<file path="src/rtl/alu_mult_pkg.sv">
// Shared types and constants for the sequential shift-add multiplier.
// Used by alu_mult_seq and mult_step.
package alu_mult_pkg;

    localparam int unsigned DEF_WIDTH = 16;

    // Smallest counter width satisfying 2^w > width
    function automatic int unsigned cnt_w_for(input int unsigned width);
        return $clog2(width + 1);
    endfunction

    localparam int unsigned DEF_CNT_W = cnt_w_for(DEF_WIDTH);

    typedef enum logic [1:0] {
        ST_IDLE = 2'd0,
        ST_RUN  = 2'd1,
        ST_SIGN = 2'd2,
        ST_DONE = 2'd3
    } state_e;

endpackage

</file>
<file path="src/rtl/mult_step.sv">
// One shift-add iteration: conditional accumulate, then shift multiplicand
// left and multiplier right.
module mult_step #(
    parameter int unsigned WIDTH = 16
) (
    input  logic [2*WIDTH-1:0] acc_i,
    input  logic [2*WIDTH-1:0] mcand_i,
    input  logic [WIDTH-1:0]   mplier_i,
    output logic [2*WIDTH-1:0] acc_o,
    output logic [2*WIDTH-1:0] mcand_o,
    output logic [WIDTH-1:0]   mplier_o,
    output logic               mplier_zero_o
);

    always_comb begin
        acc_o         = mplier_i[0] ? (acc_i + mcand_i) : acc_i;
        mcand_o       = mcand_i << 1;
        mplier_o      = mplier_i >> 1;
        mplier_zero_o = (mplier_o == '0);
    end

endmodule

</file>
<file path="src/rtl/alu_mult_seq.sv">
// Iterative MUL/MULH sequencer for the execute stage (magnitude shift-add, sign fixup).
// Optional MULT_EARLY_EXIT_EN: leave RUN as soon as the remaining multiplier is zero.
module alu_mult_seq
    import alu_mult_pkg::*;
#(
    parameter int unsigned WIDTH = DEF_WIDTH,
    parameter int unsigned CNT_W = DEF_CNT_W
) (
    input  logic             clk,
    input  logic             rst,
    input  logic             start,
    input  logic             signed_op,
    input  logic [WIDTH-1:0] op_a,
    input  logic [WIDTH-1:0] op_b,
    input  logic             flush,
    output logic             busy,
    output logic             stall,
    output logic             done,
    output logic [WIDTH-1:0] prod_lo,
    output logic [WIDTH-1:0] prod_hi,
    output logic             err
);

    localparam int unsigned PW = 2 * WIDTH;
    localparam logic [CNT_W-1:0] LAST_CNT = CNT_W'(WIDTH - 1);
`ifdef MULT_EARLY_EXIT_EN
    localparam bit EARLY_EXIT = 1'b1;
`else
    localparam bit EARLY_EXIT = 1'b0;
`endif

    state_e           state_q, state_d;
    logic [CNT_W-1:0] cnt_q, cnt_d;
    logic [PW-1:0]    acc_q, acc_d;
    logic [PW-1:0]    mcand_q, mcand_d;
    logic [WIDTH-1:0] mplier_q, mplier_d;
    logic             neg_q, neg_d;
    logic [WIDTH-1:0] prod_lo_q, prod_lo_d;
    logic [WIDTH-1:0] prod_hi_q, prod_hi_d;
    logic             busy_q, busy_d;
    logic             done_q, done_d;
    logic             err_q, err_d;

    logic [PW-1:0]    step_acc;
    logic [PW-1:0]    step_mcand;
    logic [WIDTH-1:0] step_mplier;
    logic             step_zero;
    logic [WIDTH-1:0] a_mag;
    logic [WIDTH-1:0] b_mag;
    logic [PW-1:0]    acc_neg;
    logic             accept;

    mult_step #(
        .WIDTH (WIDTH)
    ) u_step (
        .acc_i         (acc_q),
        .mcand_i       (mcand_q),
        .mplier_i      (mplier_q),
        .acc_o         (step_acc),
        .mcand_o       (step_mcand),
        .mplier_o      (step_mplier),
        .mplier_zero_o (step_zero)
    );

    // Operand magnitudes; the most-negative value maps to 2^(WIDTH-1) unsigned
    always_comb begin
        a_mag   = (signed_op && op_a[WIDTH-1]) ? (~op_a + WIDTH'(1)) : op_a;
        b_mag   = (signed_op && op_b[WIDTH-1]) ? (~op_b + WIDTH'(1)) : op_b;
        acc_neg = ~acc_q + PW'(1);
        accept  = start && (state_q == ST_IDLE) && !flush;
    end

    // Next-state and datapath update; flush overrides everything but err
    always_comb begin
        state_d   = state_q;
        cnt_d     = cnt_q;
        acc_d     = acc_q;
        mcand_d   = mcand_q;
        mplier_d  = mplier_q;
        neg_d     = neg_q;
        prod_lo_d = prod_lo_q;
        prod_hi_d = prod_hi_q;
        err_d     = start && (state_q != ST_IDLE);

        if (flush) begin
            state_d = ST_IDLE;
        end else begin
            case (state_q)
                ST_IDLE: begin
                    if (accept) begin
                        acc_d    = '0;
                        mcand_d  = {{WIDTH{1'b0}}, a_mag};
                        mplier_d = b_mag;
                        neg_d    = signed_op && (op_a[WIDTH-1] ^ op_b[WIDTH-1]);
                        cnt_d    = '0;
                        state_d  = ST_RUN;
                    end
                end
                ST_RUN: begin
                    acc_d    = step_acc;
                    mcand_d  = step_mcand;
                    mplier_d = step_mplier;
                    cnt_d    = cnt_q + CNT_W'(1);
                    if ((cnt_q == LAST_CNT) || (EARLY_EXIT && step_zero)) begin
                        state_d = ST_SIGN;
                    end
                end
                ST_SIGN: begin
                    {prod_hi_d, prod_lo_d} = neg_q ? acc_neg : acc_q;
                    state_d                = ST_DONE;
                end
                ST_DONE: begin
                    state_d = ST_IDLE;
                end
            endcase
        end

        busy_d = (state_d == ST_RUN) || (state_d == ST_SIGN);
        done_d = (state_d == ST_DONE);
    end

    always_ff @(posedge clk) begin
        if (rst) begin
            state_q   <= ST_IDLE;
            cnt_q     <= '0;
            acc_q     <= '0;
            mcand_q   <= '0;
            mplier_q  <= '0;
            neg_q     <= 1'b0;
            prod_lo_q <= '0;
            prod_hi_q <= '0;
            busy_q    <= 1'b0;
            done_q    <= 1'b0;
            err_q     <= 1'b0;
        end else begin
            state_q   <= state_d;
            cnt_q     <= cnt_d;
            acc_q     <= acc_d;
            mcand_q   <= mcand_d;
            mplier_q  <= mplier_d;
            neg_q     <= neg_d;
            prod_lo_q <= prod_lo_d;
            prod_hi_q <= prod_hi_d;
            busy_q    <= busy_d;
            done_q    <= done_d;
            err_q     <= err_d;
        end
    end

    assign busy    = busy_q;
    assign done    = done_q;
    assign err     = err_q;
    assign prod_lo = prod_lo_q;
    assign prod_hi = prod_hi_q;
    // Pipeline must hold in the start cycle itself, before busy rises
    assign stall   = accept || busy_q;

endmodule

</file>
<file path="config.mk">
export PLATFORM = ihp-sg13g2
export DESIGN_NAME = alu_mult_seq
export DESIGN_NICKNAME = d
export VERILOG_FILES = /design/src/rtl/alu_mult_pkg.sv /design/src/rtl/mult_step.sv /design/src/rtl/alu_mult_seq.sv
export SDC_FILE = /design/constraint.sdc
export NUM_CORES = 1
export LEC_CHECK = 0
export ABC_AREA = 1
export CAP_MARGIN = 20
export CORE_MARGIN = 22
export CORE_UTILIZATION = 30
export DETAILED_ROUTE_END_ITERATION = 16
export DONT_BUFFER_PORTS = 1
export PLACE_DENSITY_LB_ADDON = 0.1
export SLEW_MARGIN = 25
export SYNTH_ARGS = -nofsm -noshare
export SYNTH_HDL_FRONTEND = slang
export SYNTH_SLANG_ARGS = --single-unit
</file>
<file path="constraint.sdc">
create_clock -name clk -period 5.66 [get_ports clk]
set_clock_uncertainty 0.05 [all_clocks]
set_input_delay 0.283 -clock clk [delete_from_list [all_inputs] [get_ports clk]]
set_output_delay 0.283 -clock clk [all_outputs]
set_load 0.005 [all_outputs]
</file>
* Word-level counts from Yosys, hierarchy flattened *
Cells that the tools add are included.

storage, ports and cells
  flip-flop bits (word level) = 123
  input port bits = 37
  output and inout bits = 36

operators by class
  $add $sub $neg = 5
  eq/ne operators = 9
  mux-type cells = 16
  bitwise gates (word level) = 5
  reductions and logical operators = 16

operators with widths
  cell                                                  number
  two-way mux 32 bit                                    4
  case mux 32 bit (2 select lines)                      2
  two-way mux 16 bit                                    3
  adder 16 x 1 -> 16 bit (second input constant)        2
  adder 32 x 1 -> 32 bit (second input constant)        1
  adder 32 bit                                          1
  inverter 16 bit                                       2
  inverter 32 bit                                       1
  case mux 16 bit (2 select lines)                      1
  case mux 5 bit (2 select lines)                       1
  equality test 2 bit (second input constant)           4
  case mux 2 bit (4 select lines)                       1
  logical AND 1 bit                                     6
  two-way mux 2 bit                                     3
  AND reduction 3 bit                                   2
  adder 5 x 1 -> 5 bit (second input constant)          1
  equality test 5 x 4 -> 1 bit (second input constant)  1
  two-way mux 5 bit                                     1
  equality test 2 x 1 -> 1 bit (second input constant)  2
  inequality test 2 bit (second input constant)         2
  AND reduction 4 bit                                   1
  nonzero test 2 bit                                    2
  logical NOT 2 bit                                     1
  logical OR 1 bit                                      2
  4 further kinds                                       4

* Depth between registers and ports, before layout *
Gate-level depths: netlist of the first run.

  depth after elaboration = 8
  mapped depth = 31
  gate-level depth less buffers = 30

* Cells and area by module *
From an unflattened synthesis of the first run, not the netlist that was laid out.

second synthesis, totals
  cells, all modules = 1220
  area total of the unflattened synthesis = 15467.2 µm²

modules (own cells, without submodules)
  module        times used  cells an instance  area an instance (µm²)  seq. area each (µm²)
  alu_mult_seq  1           821                12034.3                 6025.6
  mult_step     1           399                3432.8                  0.0

* Worst setup path before layout of the first run *
Ideal clock, no wire load.

  path kind = register -> register
  from = register acc_q[1]
  to = register prod_hi_q[15] (netlist: prod_hi[15])
  data arrival time = 2250 ps
  required time = 5488 ps
  slack = 3239 ps
  stages on the path, launching flop included = 30
  buffers on the path = 1
  period minus slack after synthesis = 2421 ps
  cell sequence = dfrbpq_1 > buf_16 > inv_8 > nand3_1 > nand2b_2 > nor2_2 > nand2_2 > nor2_2 > nand3_1 > nor2_2 > nand2b_2 > nor2_2 > nand2b_2 > nor2_2 > nand2b_2 > nor3_2 > nand3b_1 > nor2_2 > nand2_2 > nor2_2 > nand2b_2 > o21ai_1 > nand2_2 > inv_2 > o21ai_1 > a21oi_2 > o21ai_1 > nor2b_2 > nor2_2 > a21oi_2

on the way
  longest elaborated chain between the ends = 3

RTL lines
  item                      line                 text
  start: declaration        alu_mult_seq.sv:34   logic [PW-1:0] acc_q, acc_d;
  start signal: assignment  alu_mult_seq.sv:126  acc_q <= '0;
  start signal: assignment  alu_mult_seq.sv:138  acc_q <= acc_d;
  inverter 32 bit           alu_mult_seq.sv:69   acc_neg = ~acc_q + PW'(1);
  adder 32 x 1 -> 32 bit    alu_mult_seq.sv:69
  two-way mux 32 bit        alu_mult_seq.sv:109  {prod_hi_d, prod_lo_d} = neg_q ? acc_neg : acc_q;
  end signal: assignment    alu_mult_seq.sv:143  prod_hi_q <= prod_hi_d;
  end: declaration          alu_mult_seq.sv:39   logic [WIDTH-1:0] prod_hi_q, prod_hi_d;

Every way passes these cells.
A chain may end at the register's enable or synchronous reset.

* Final worst setup path of the first run *
Ends and elaborated chain as after synthesis.

==> results.yml, run 1 <==
clocking:
  clk_latency_ps: 370
  cts_root_buf: "buf_8"
  htree_levels: 5
  clockBufferDepth: 3
  cts_tree: "done"
  cts-buffers-inserted: 49
  clk_pin_slew_ps: 30
  cts_setup_buffers: 0
  clock-sinks: 123
yosys:
  synth_top_cell_area_share_pct: 42.5
  synth_area_per_cell_um2: 13.2
  synth_cell_type_count: 37
  ys_top_cells_by_count: "nand2_1 (214), a21oi_1 (169), dfrbpq_1 (123)"
  post-synth-top-count-cell: "nand2_1"
  postSynthCellCount: 1077
  synth_area_leaders: "dfrbpq_1 (43%), nand2_1 (11%), a21oi_1 (11%)"
  syn-cell-area_um2: 14200
  yosysWarnings: 1
  synth.largest_area_cell: "dfrbpq_1"
  ys.flop_type: "dfrbpq_1"
  yosysSeqAreaShare_pct: 42.5
  synth_seq_cells: 123
global_routing:
  grt_pass1_vias: 7268
  grt_pass1_wl_mm: 47.1
  antenna_found_initial: 0
  grt_max_degree: 53
  grt_usage_pct: 5.95
  grt_remaining_overflow: 0
worst_setup_path:
  crit_path_start: "acc_q[1]"
  timing.rr.start: "acc_q[1]"
  path_common_cell: "nor2_2"
  worstSetupPathType: "flip-flop to flip-flop"
  critical_path.max_fanout: 6
  critPathCaptureType: "flip-flop"
  crit_arrival_ps: 2910
  crit_slowest_cell: "dfrbpq_1"
  crit_family: "simple AND/OR/NAND/NOR gates"
  cpPeakStageDelay_ps: 260
  critPathLaunchType: "flip-flop"
  critPathBufInv: 2
  worstPathRequired_ps: 5860
final_layout:
  diodes: 0
  nNetsFinal: 1305
  area_delta_synth_final_pct: 17.9
  utilization_pct: 35.7
  fin_area_um2: 16700
  layout-drive-gt1-share_pct: 5.90
  fill_cells: 3141
hold_path:
  hold_path_class: "primary input to flip-flop"
  hold_start: "flush"
job:
  drv_cap: 0
timing:
  max_freq_mhz: 369
  rsz0062_at_grt: "no"
  drv_fanout: 1
  period_minus_slack_ps: 2710
  finalSetupTns_ps: 0
  relSlewSlack_pct: 74.0
  hold_viol_final: 0
  timing.final.crit_share_pct: 47.9
  tightest_slew_ps: 652
  setup_viol: 0
  slew_viol_final: 0
routing:
  drc: 0
  drt_pass1_iterations: 4
  post_drt_wl_per_cell_um: 24.1
  finalWirelength_mm: 30.7
  first_iter_violations: 214
  drtAntennaViolNets: 0
  num_vias: 7082
  viasPerCell: 5.57
placement:
  gp_congestion: 0.504
  portBuffers: 0
  dpl.hpwl_mm: 22.9
  placed_area_um2: 15000
floorplanning:
  coreArea_um2: 46700
  start_util_pct: 30.3
  die_h_um: 261
  tap_cells: 0
  die_area_um2: 68300
  die_w_um: 261
  pin_count: 73
  num_rows: 57
outcome:
  violations: "fanout limit"
  outcome: "complete, but fails checks"
power:
  pwr_density_cell_nw_per_um2: 151
  leakage_uw: 1.93
  ir_drop_uv: 2630
[sequential cells by signal (all words and copies together) (netlist names)]
signal,flops
neg_q,1
cnt_q,5
state_q,2
mplier_q,16
prod_lo,16
done,1
err,1
mcand_q,32
prod_hi,16
acc_q,32
busy,1
[per-stage QoR]
step | hold WS [ps] | setup WS, ps | power (µW) | cells
after CTS | 6.94 | 2940 | 2530 | 1261
after floorplan | 215 | 3240 | 1300 | 1199
after detailed placement | 228 | 2950 | 1320 | 1201
after global routing | 13.8 | 2590 | 2600 | 1271
final | 19.7 | 2950 | 2520 | 1271
after global placement | 227 | 2960 | 1320 | 1201
[layout by cell type (no fill, tap or decap), types with 8 or more instances in the layout]
cell type    n
nand2b_1    28
buf_16      16
buf_1       65
nor2_1      93
tiehi      123
nand3b_1    11
nor2b_1     10
xor2_1       8
nor2_2       8
nand2_1    214
o21ai_1    103
dfrbpq_1   123
nor3_1      13
a21oi_1    169
inv_1      105
buf_8       33
xnor2_1     38
nand3_1     59
[worst paths after layout]
check	end	slack (ps)	cells past startpoint
min reg2reg	cnt_q[3]	240	2
max	prod_hi[15]	2950	28
min	state_q[1]	20	2
max reg2reg	prod_hi[15]	2950	28
[worst register-to-register path: cells and delay by family (launching register included)]
kind	cells	stage delay (ps)
AO/OA/AOI/OAI	5	470
flip-flops	1	260
buffers and inverters	2	80
AND/OR/NAND/NOR	21	1750
[cell families after synthesis]
| kind of cell | after synthesis | synth area share (%) |
|---|---|---|
| AND/OR/NAND/NOR | 459 | 26.3 |
| AO/OA/AOI/OAI | 289 | 19.0 |
| buffers and inverters | 159 | 7.48 |
| flip-flops | 123 | 42.5 |
| XOR/XNOR | 46 | 4.71 |
| other | 1 | 0.0512 |
[cell type report]
| cell class | count | area [µm²] | area share, % |
|---|---|---|---|
| multi-input combinational | 794 | 7070 | 42.4 |
| sequential | 123 | 6030 | 36.1 |
| clock buffer | 49 | 1500 | 9.01 |
| tie | 123 | 893 | 5.35 |
| inverter | 106 | 606 | 3.63 |
| timing repair buffer | 71 | 570 | 3.41 |
| clock inverter | 5 | 27.2 | 0.163 |
[layer usage]
layer | GRT usage, % | vias to the layer above | routed length, µm
Metal4 | 0 | 0 | 189
Metal2 | 13.1 | 3126 | 15100
Metal3 | 10.9 | 61 | 15400
Metal5 | 0 | - | 0
Metal1 | - | 3895 | -
[power by group]
| group | switching (µW) | internal, µW |
|---|---|---|
| clock | 353 | 839 |
| combinational | 76.7 | 34.4 |
| sequential | 10.1 | 1200 |
| total | 440 | 2070 |
[what timing repair did]
action | CTS | global route
setup endpoints to repair | 0 | 0
endpoints found under the hold margin | 53 | 0
resized for setup | 0 | 0
hold buffers | 6 | 0
Power figures use the tool's default switching activity.
==> run 2, diff against run 1 <==
ABC_AREA = 0   (was 1)
clock period = 2.6 ns   (was 5.66 ns; I/O delays follow)
==> run 2 against run 1 <==
  * The flow still finishes with violations (fanout limit)
  * Final cell count rose by 6.1%
  * Wire length is 11% higher
  * Hold slack got worse by 9.6 ps
  * Synthesized cell count is 5.9% higher
  * Synthesized area is 8.7% higher
  * Via count up 8.8%
  * Design area increased by 10%
  * Clock power rose by 120%
  * Critical path depth down 16
  * Combinational power up 140%
  * Global-route usage up 0.12 points
  * Critical path type unchanged
  * Critical endpoint is now prod_hi[9]
  * Highest routed layer unchanged
==> results.yml, run 2 <==
worst_setup_path:
  path_common_cell: "nor4_2"
  timing.rr.start: "acc_q[3]"
  reg2reg_to: "prod_hi[9]"
  critPathCaptureType: "flip-flop"
  critical_path_depth: 12
  crit_slowest_cell: "or4_1"
  crit_end: "prod_hi[9]"
  cpPeakStageDelay_ps: 230
  worstPathRequired_ps: 2790
  crit_path_start: "acc_q[3]"
  r2r_slack_ps: 290
  rr_worst_depth: 12
  critical_path.max_fanout: 7
  critPathLaunchType: "flip-flop"
  crit_family: "simple AND/OR/NAND/NOR gates"
  critPathBufInv: 0
  worstSetupPathType: "flip-flop to flip-flop"
  crit_chain: "or4_1 > nor4_2 > nand4_1 > nor4_2 > nand3_1 > a21o_2 > nor4_2 > nand3_1 > o21ai_1 > xnor2_1 > nor2_1 > nor3_2"
  crit_arrival_ps: 2500
power:
  pwr-share-clk_pct: 47.2
  ir_drop_uv: 17000
  p_seq_share_pct: 47.8
  pwr_density_cell_nw_per_um2: 300
  p_switching_uw: 957
  internal_power_uw: 4550
  finalPower_uw: 5500
  leakage_uw: 2.07
  switching_share_pct: 17.4
  power_frac_comb_pct: 4.9
floorplanning:
  tap_cells: 0
  die_area_um2: 73200
  die_h_um: 271
  die_w_um: 271
  coreArea_um2: 50400
  num_rows: 59
  pin_count: 73
  start_util_pct: 30.5
placement:
  gp_congestion: 0.493
  placed_area_um2: 15900
  dpl.hpwl_mm: 23.6
  portBuffers: 0
final_layout:
  diodes: 0
  nNetsFinal: 1382
  layout-drive-gt1-share_pct: 4.67
  final_cell_mix: "nor2_1 (171), dfrbpq_1 (123), tiehi (123)"
  layout_commonest_cell: "nor2_1"
  fill_cells: 3350
  reg_top3: "acc_q x32, mcand_q x32"
  area_delta_synth_final_pct: 19.3
  fin_area_um2: 18400
timing:
  relSlewSlack_pct: 76.2
  finalSetupTns_ps: 0
  tightest_slew_ps: 596
  setup_viol: 0
  drv_fanout: 1
  period_minus_slack_ps: 2310
  timing.hold.ws_ps: 10.1
  slew_viol_final: 0
  hold_viol_final: 0
  max_freq_mhz: 433
  timing.final.crit_share_pct: 88.7
clocking:
  clock-sinks: 123
  clk_pin_slew_ps: 30
  cts-resized-gates: 0
  clockBufferDepth: 3
  cts-buffers-inserted: 49
  clk_latency_ps: 370
  cts_tree: "done"
  htree_levels: 5
  cts_root_buf: "buf_8"
yosys:
  yosysSeqAreaShare_pct: 39.1
  synth_seq_cells: 123
  ys.flop_type: "dfrbpq_1"
  yosysWarnings: 1
  synth.largest_area_cell: "dfrbpq_1"
  syn-cell-area_um2: 15400
  synth_area_per_cell_um2: 13.5
  synth_top_cell_area_share_pct: 39.1
  ys_top_cells_by_count: "nor2_1 (171), dfrbpq_1 (123), nand2_1 (119)"
  postSynthCellCount: 1141
  synth_area_leaders: "dfrbpq_1 (39%), nor2_1 (8.1%), a21oi_1 (6.2%)"
  synth_cell_type_count: 35
  post-synth-top-count-cell: "nor2_1"
routing:
  drt_pass1_iterations: 4
  drtAntennaViolNets: 0
  num_vias: 7706
  post_drt_wl_per_cell_um: 25.3
  finalWirelength_mm: 34.1
  viasPerCell: 5.72
  first_iter_violations: 238
  drc: 0
hold_path:
  hold_path_class: "primary input to flip-flop"
outcome:
  violations: "fanout limit"
  outcome: "complete, but fails checks"
global_routing:
  antenna_found_initial: 0
  grt_pass1_wl_mm: 52.1
  grt_pass1_vias: 7931
  grt_remaining_overflow: 0
  grt_usage_pct: 6.07
  grt_max_degree: 115
job:
  drv_cap: 0
run 2: cell families after synthesis:
group | Yosys count | share of synthesized area (%)
simple gates | 518 | 28.5
compound gates | 249 | 15.7
buf+inv | 156 | 7.65
flops | 123 | 39.1
xor+xnor | 90 | 8.48
mux | 4 | 0.471
other cells | 1 | 0.0471
run 2: how the worst min path moves through the flow:
stage | from | depth (start not counted) | end | slack [ps]
5_1_grt | op_b[11] | 5 | mplier_q[12] | 30
3_3_place_gp | flush | 1 | state_q[0] | 140
2_1_floorplan | start | 2 | err | 180
6_report | flush | 3 | prod_hi[0] | 10
3_5_place_dp | flush | 1 | state_q[0] | 140
4_1_cts | op_b[8] | 5 | mplier_q[9] | 2
run 2: repair_timing:
action,4_1_cts,5_1_grt
hold buffers,47,0
setup buffers,0,4
hold endpoints to repair,117,0
endpoints found under the setup margin,0,6
run 2: through the flow:
step,instances,worst slack [ps],util [%]
after floorplan,1263,445,-
after global placement,1223,288,31.5
after detailed placement,1223,209,31.5
after CTS,1324,19.0,36.1
after global routing,1348,-11.5,36.4
final,1348,293,36.4
run 2: final cells by class:
class                           instances  area (µm²)  share of cell area, %
Timing Repair Buffer                  152        1540                   8.40
Inverter                               35         191                   1.04
Clock inverter                          5        27.2                  0.148
Clock buffer                           49        1500                   8.19
Sequential cell                       123        6030                   32.8
Multi-Input combinational cell        861        8190                   44.6
Tie cell                              123         893                   4.86
run 2: layer usage:
metal / wire, µm / share of wire (%) / GRT usage, %
Metal5: 0 / 0 / 0
Metal2: 16600 / 49 / 13.5
Metal3: 17200 / 50 / 11.0
Metal4: 317 / 0.93 / 0
run 2: power by group through the flow:
stage	Clock (µW)	Sequential, µW	Combinational (µW)
global route	2750	2640	308
detailed placement	0	2660	195
CTS	2650	2630	265
finish	2600	2630	271
floorplan	0	2640	181
global placement	0	2660	195
run 2: worst register-to-register path: stages, from the launching register on:
cell and delay (ps):
dfrbpq_1 210, or4_1 230, nor4_2 160, nand4_1 220, nor4_2 170, nand3_1 150, a21o_2 180, nor4_2 220
nand3_1 210, o21ai_1 150, xnor2_1 110, nor2_1 50, nor3_2 60
==> run 3, diff against run 2 <==
CTS_BUF_LIST = sg13g2_buf_8   (was unset)
CTS_CLUSTER_DIAMETER = 60   (was unset)
==> run 3 against run 2 <==
  * The run still ends with fanout limit unresolved
  * Critical path depth unchanged
  * Final cell count down 1.9%
  * Via count down 0.77%
  * Clock power down 20%
  * Total power down 10%
  * Design area down 4.2%
  * Setup slack worse by 5.0 ps
  * Utilization down 1.5 points
  * Sequential share of layout area up 1.4 points
  * Combinational power down 10%
  * First-iteration DRC count up 0.84%
  * Sequential cell count unchanged
  * Critical endpoint unchanged
  * Largest cell class unchanged
==> results.yml, run 3 (synthesis gave the netlist of run 2 again) <==
timing:
  setup_slack_ps: 288
  period_minus_slack_ps: 2310
  timing.final.crit_share_pct: 88.9
  slew_viol_final: 0
  setup_viol: 0
  relSlewSlack_pct: 76.7
  hold_viol_final: 0
  max_freq_mhz: 433
  tightest_slew_ps: 584
  timing.hold.ws_ps: 8.39
  drv_fanout: 1
worst_setup_path:
  critPathCaptureType: "flip-flop"
  path_common_cell: "nor4_2"
  timing.rr.start: "acc_q[3]"
  crit_arrival_ps: 2430
  crit_slowest_cell: "or4_1"
  crit_chain: "or4_1 > nor4_2 > nand4_1 > nor4_2 > nand3_1 > a21o_2 > nor4_2 > nand3_1 > o21ai_1 > xnor2_1 > nor2_1 > nor3_2"
  r2r_slack_ps: 290
  worstPathRequired_ps: 2720
  rr_worst_depth: 12
  reg2reg_to: "prod_hi[9]"
  worstSetupPathType: "flip-flop to flip-flop"
  cpPeakStageDelay_ps: 230
  critPathLaunchType: "flip-flop"
  critical_path.max_fanout: 7
final_layout:
  fin_cells: 1323
  final_cell_mix: "nor2_1 (171), dfrbpq_1 (123), tiehi (123)"
  layout_commonest_cell: "nor2_1"
  nNetsFinal: 1357
  diodes: 0
  area_delta_synth_final_pct: 14.3
  reg_top3: "acc_q x32, mcand_q x32"
  layout-drive-gt1-share_pct: 4.76
  utilization_pct: 34.9
hold_path:
  hold_start: "rst"
  hold_path_class: "primary input to flip-flop"
  holdPathEnd: "acc_q[21]"
  holdPathStages: 3
clocking:
  cts_tree: "done"
  cts-resized-gates: 0
  cts-buffers-inserted: 49
  clock-sinks: 123
  clk_latency_ps: 300
  clk_pin_slew_ps: 30
  htree_levels: 5
  clockBufferDepth: 3
  cts_root_buf: "buf_8"
placement:
  dp.cells: 1223
  pre_cts_slack_ps: 209
  dpl.hpwl_mm: 23.6
  portBuffers: 0
  gp_congestion: 0.493
global_routing:
  antenna_found_initial: 1
  grt_remaining_overflow: 0
  grt_pass1_wl_mm: 51.1
  grt_usage_pct: 5.94
  grt_max_degree: 112
  grt_pass1_vias: 7822
routing:
  num_vias: 7647
  first_iter_violations: 240
  drtAntennaViolNets: 0
  drt_pass1_iterations: 4
  viasPerCell: 5.78
  post_drt_wl_per_cell_um: 25.3
  finalWirelength_mm: 33.5
  drc: 0
outcome:
  violations: "fanout limit"
  outcome: "complete, but fails checks"
job:
  drv_cap: 0
floorplanning:
  num_rows: 59
  pin_count: 73
  start_util_pct: 30.5
  die_w_um: 271
  die_h_um: 271
  tap_cells: 0
  coreArea_um2: 50400
  die_area_um2: 73200
power:
  leakage_uw: 2.10
  ir_drop_uv: 9340
  pwr_density_cell_nw_per_um2: 281
## run 3: metrics by stage
stage | power [µW] | area, µm² | TNS (ps)
6_report | 4950 | 17600 | 0
5_1_grt | 5140 | 17600 | -14.5
4_1_cts | 5000 | 17400 | 0
3_5_place_dp | 2850 | 15900 | 0
3_3_place_gp | 2850 | 15900 | 0
2_1_floorplan | 2820 | 16300 | 0
## run 3: layer usage
metal | GRT usage [%] | routed length (µm)
Metal2 | 12.9 | 16000
Metal3 | 11.0 | 16900
Metal4 | 0 | 538
Metal5 | 0 | 7
## run 3: layout make-up
type                            count  area, µm²
Timing Repair Buffer              127       1130
Multi-Input combinational cell    861       8190
Sequential cell                   123       6030
Clock buffer                       49       1160
Fill cell                        3420      32800
Clock inverter                      5       27.2
Inverter                           35        191
Tie cell                          123        893
## run 3: report_power, final
part,switching [µW],total [µW],internal [µW]
Clock,685,2070,1380
Combinational,154,244,90.5
Sequential,26.5,2630,2610
Total,865,4950,4080
## run 3: what timing repair did
item / in CTS / in global routing
hold buffers: 20 / 1
setup buffers: 0 / 4
setup endpoints to repair: 0 / 7
hold endpoints to repair: 112 / 1
## run 3: worst max-delay path by stage
stage | from | endpoint | cells past startpoint
after detailed placement | acc_q[0] | acc_q[31] | 13
after global placement | acc_q[3] | prod_hi[10] | 12
after global routing | acc_q[3] | prod_hi[10] | 12
after floorplan | acc_q[0] | prod_hi[10] | 14
after CTS | rst | cnt_q[1] | 2
final | acc_q[3] | prod_hi[9] | 12
## run 3: worst max-delay path: cells and delay by family, from the launching register on
family / cells / cell delay [ps]
AND/OR/NAND/NOR: 9 / 1470
XOR/XNOR: 1 / 110
flip-flops: 1 / 210
AO/OA/AOI/OAI: 2 / 330
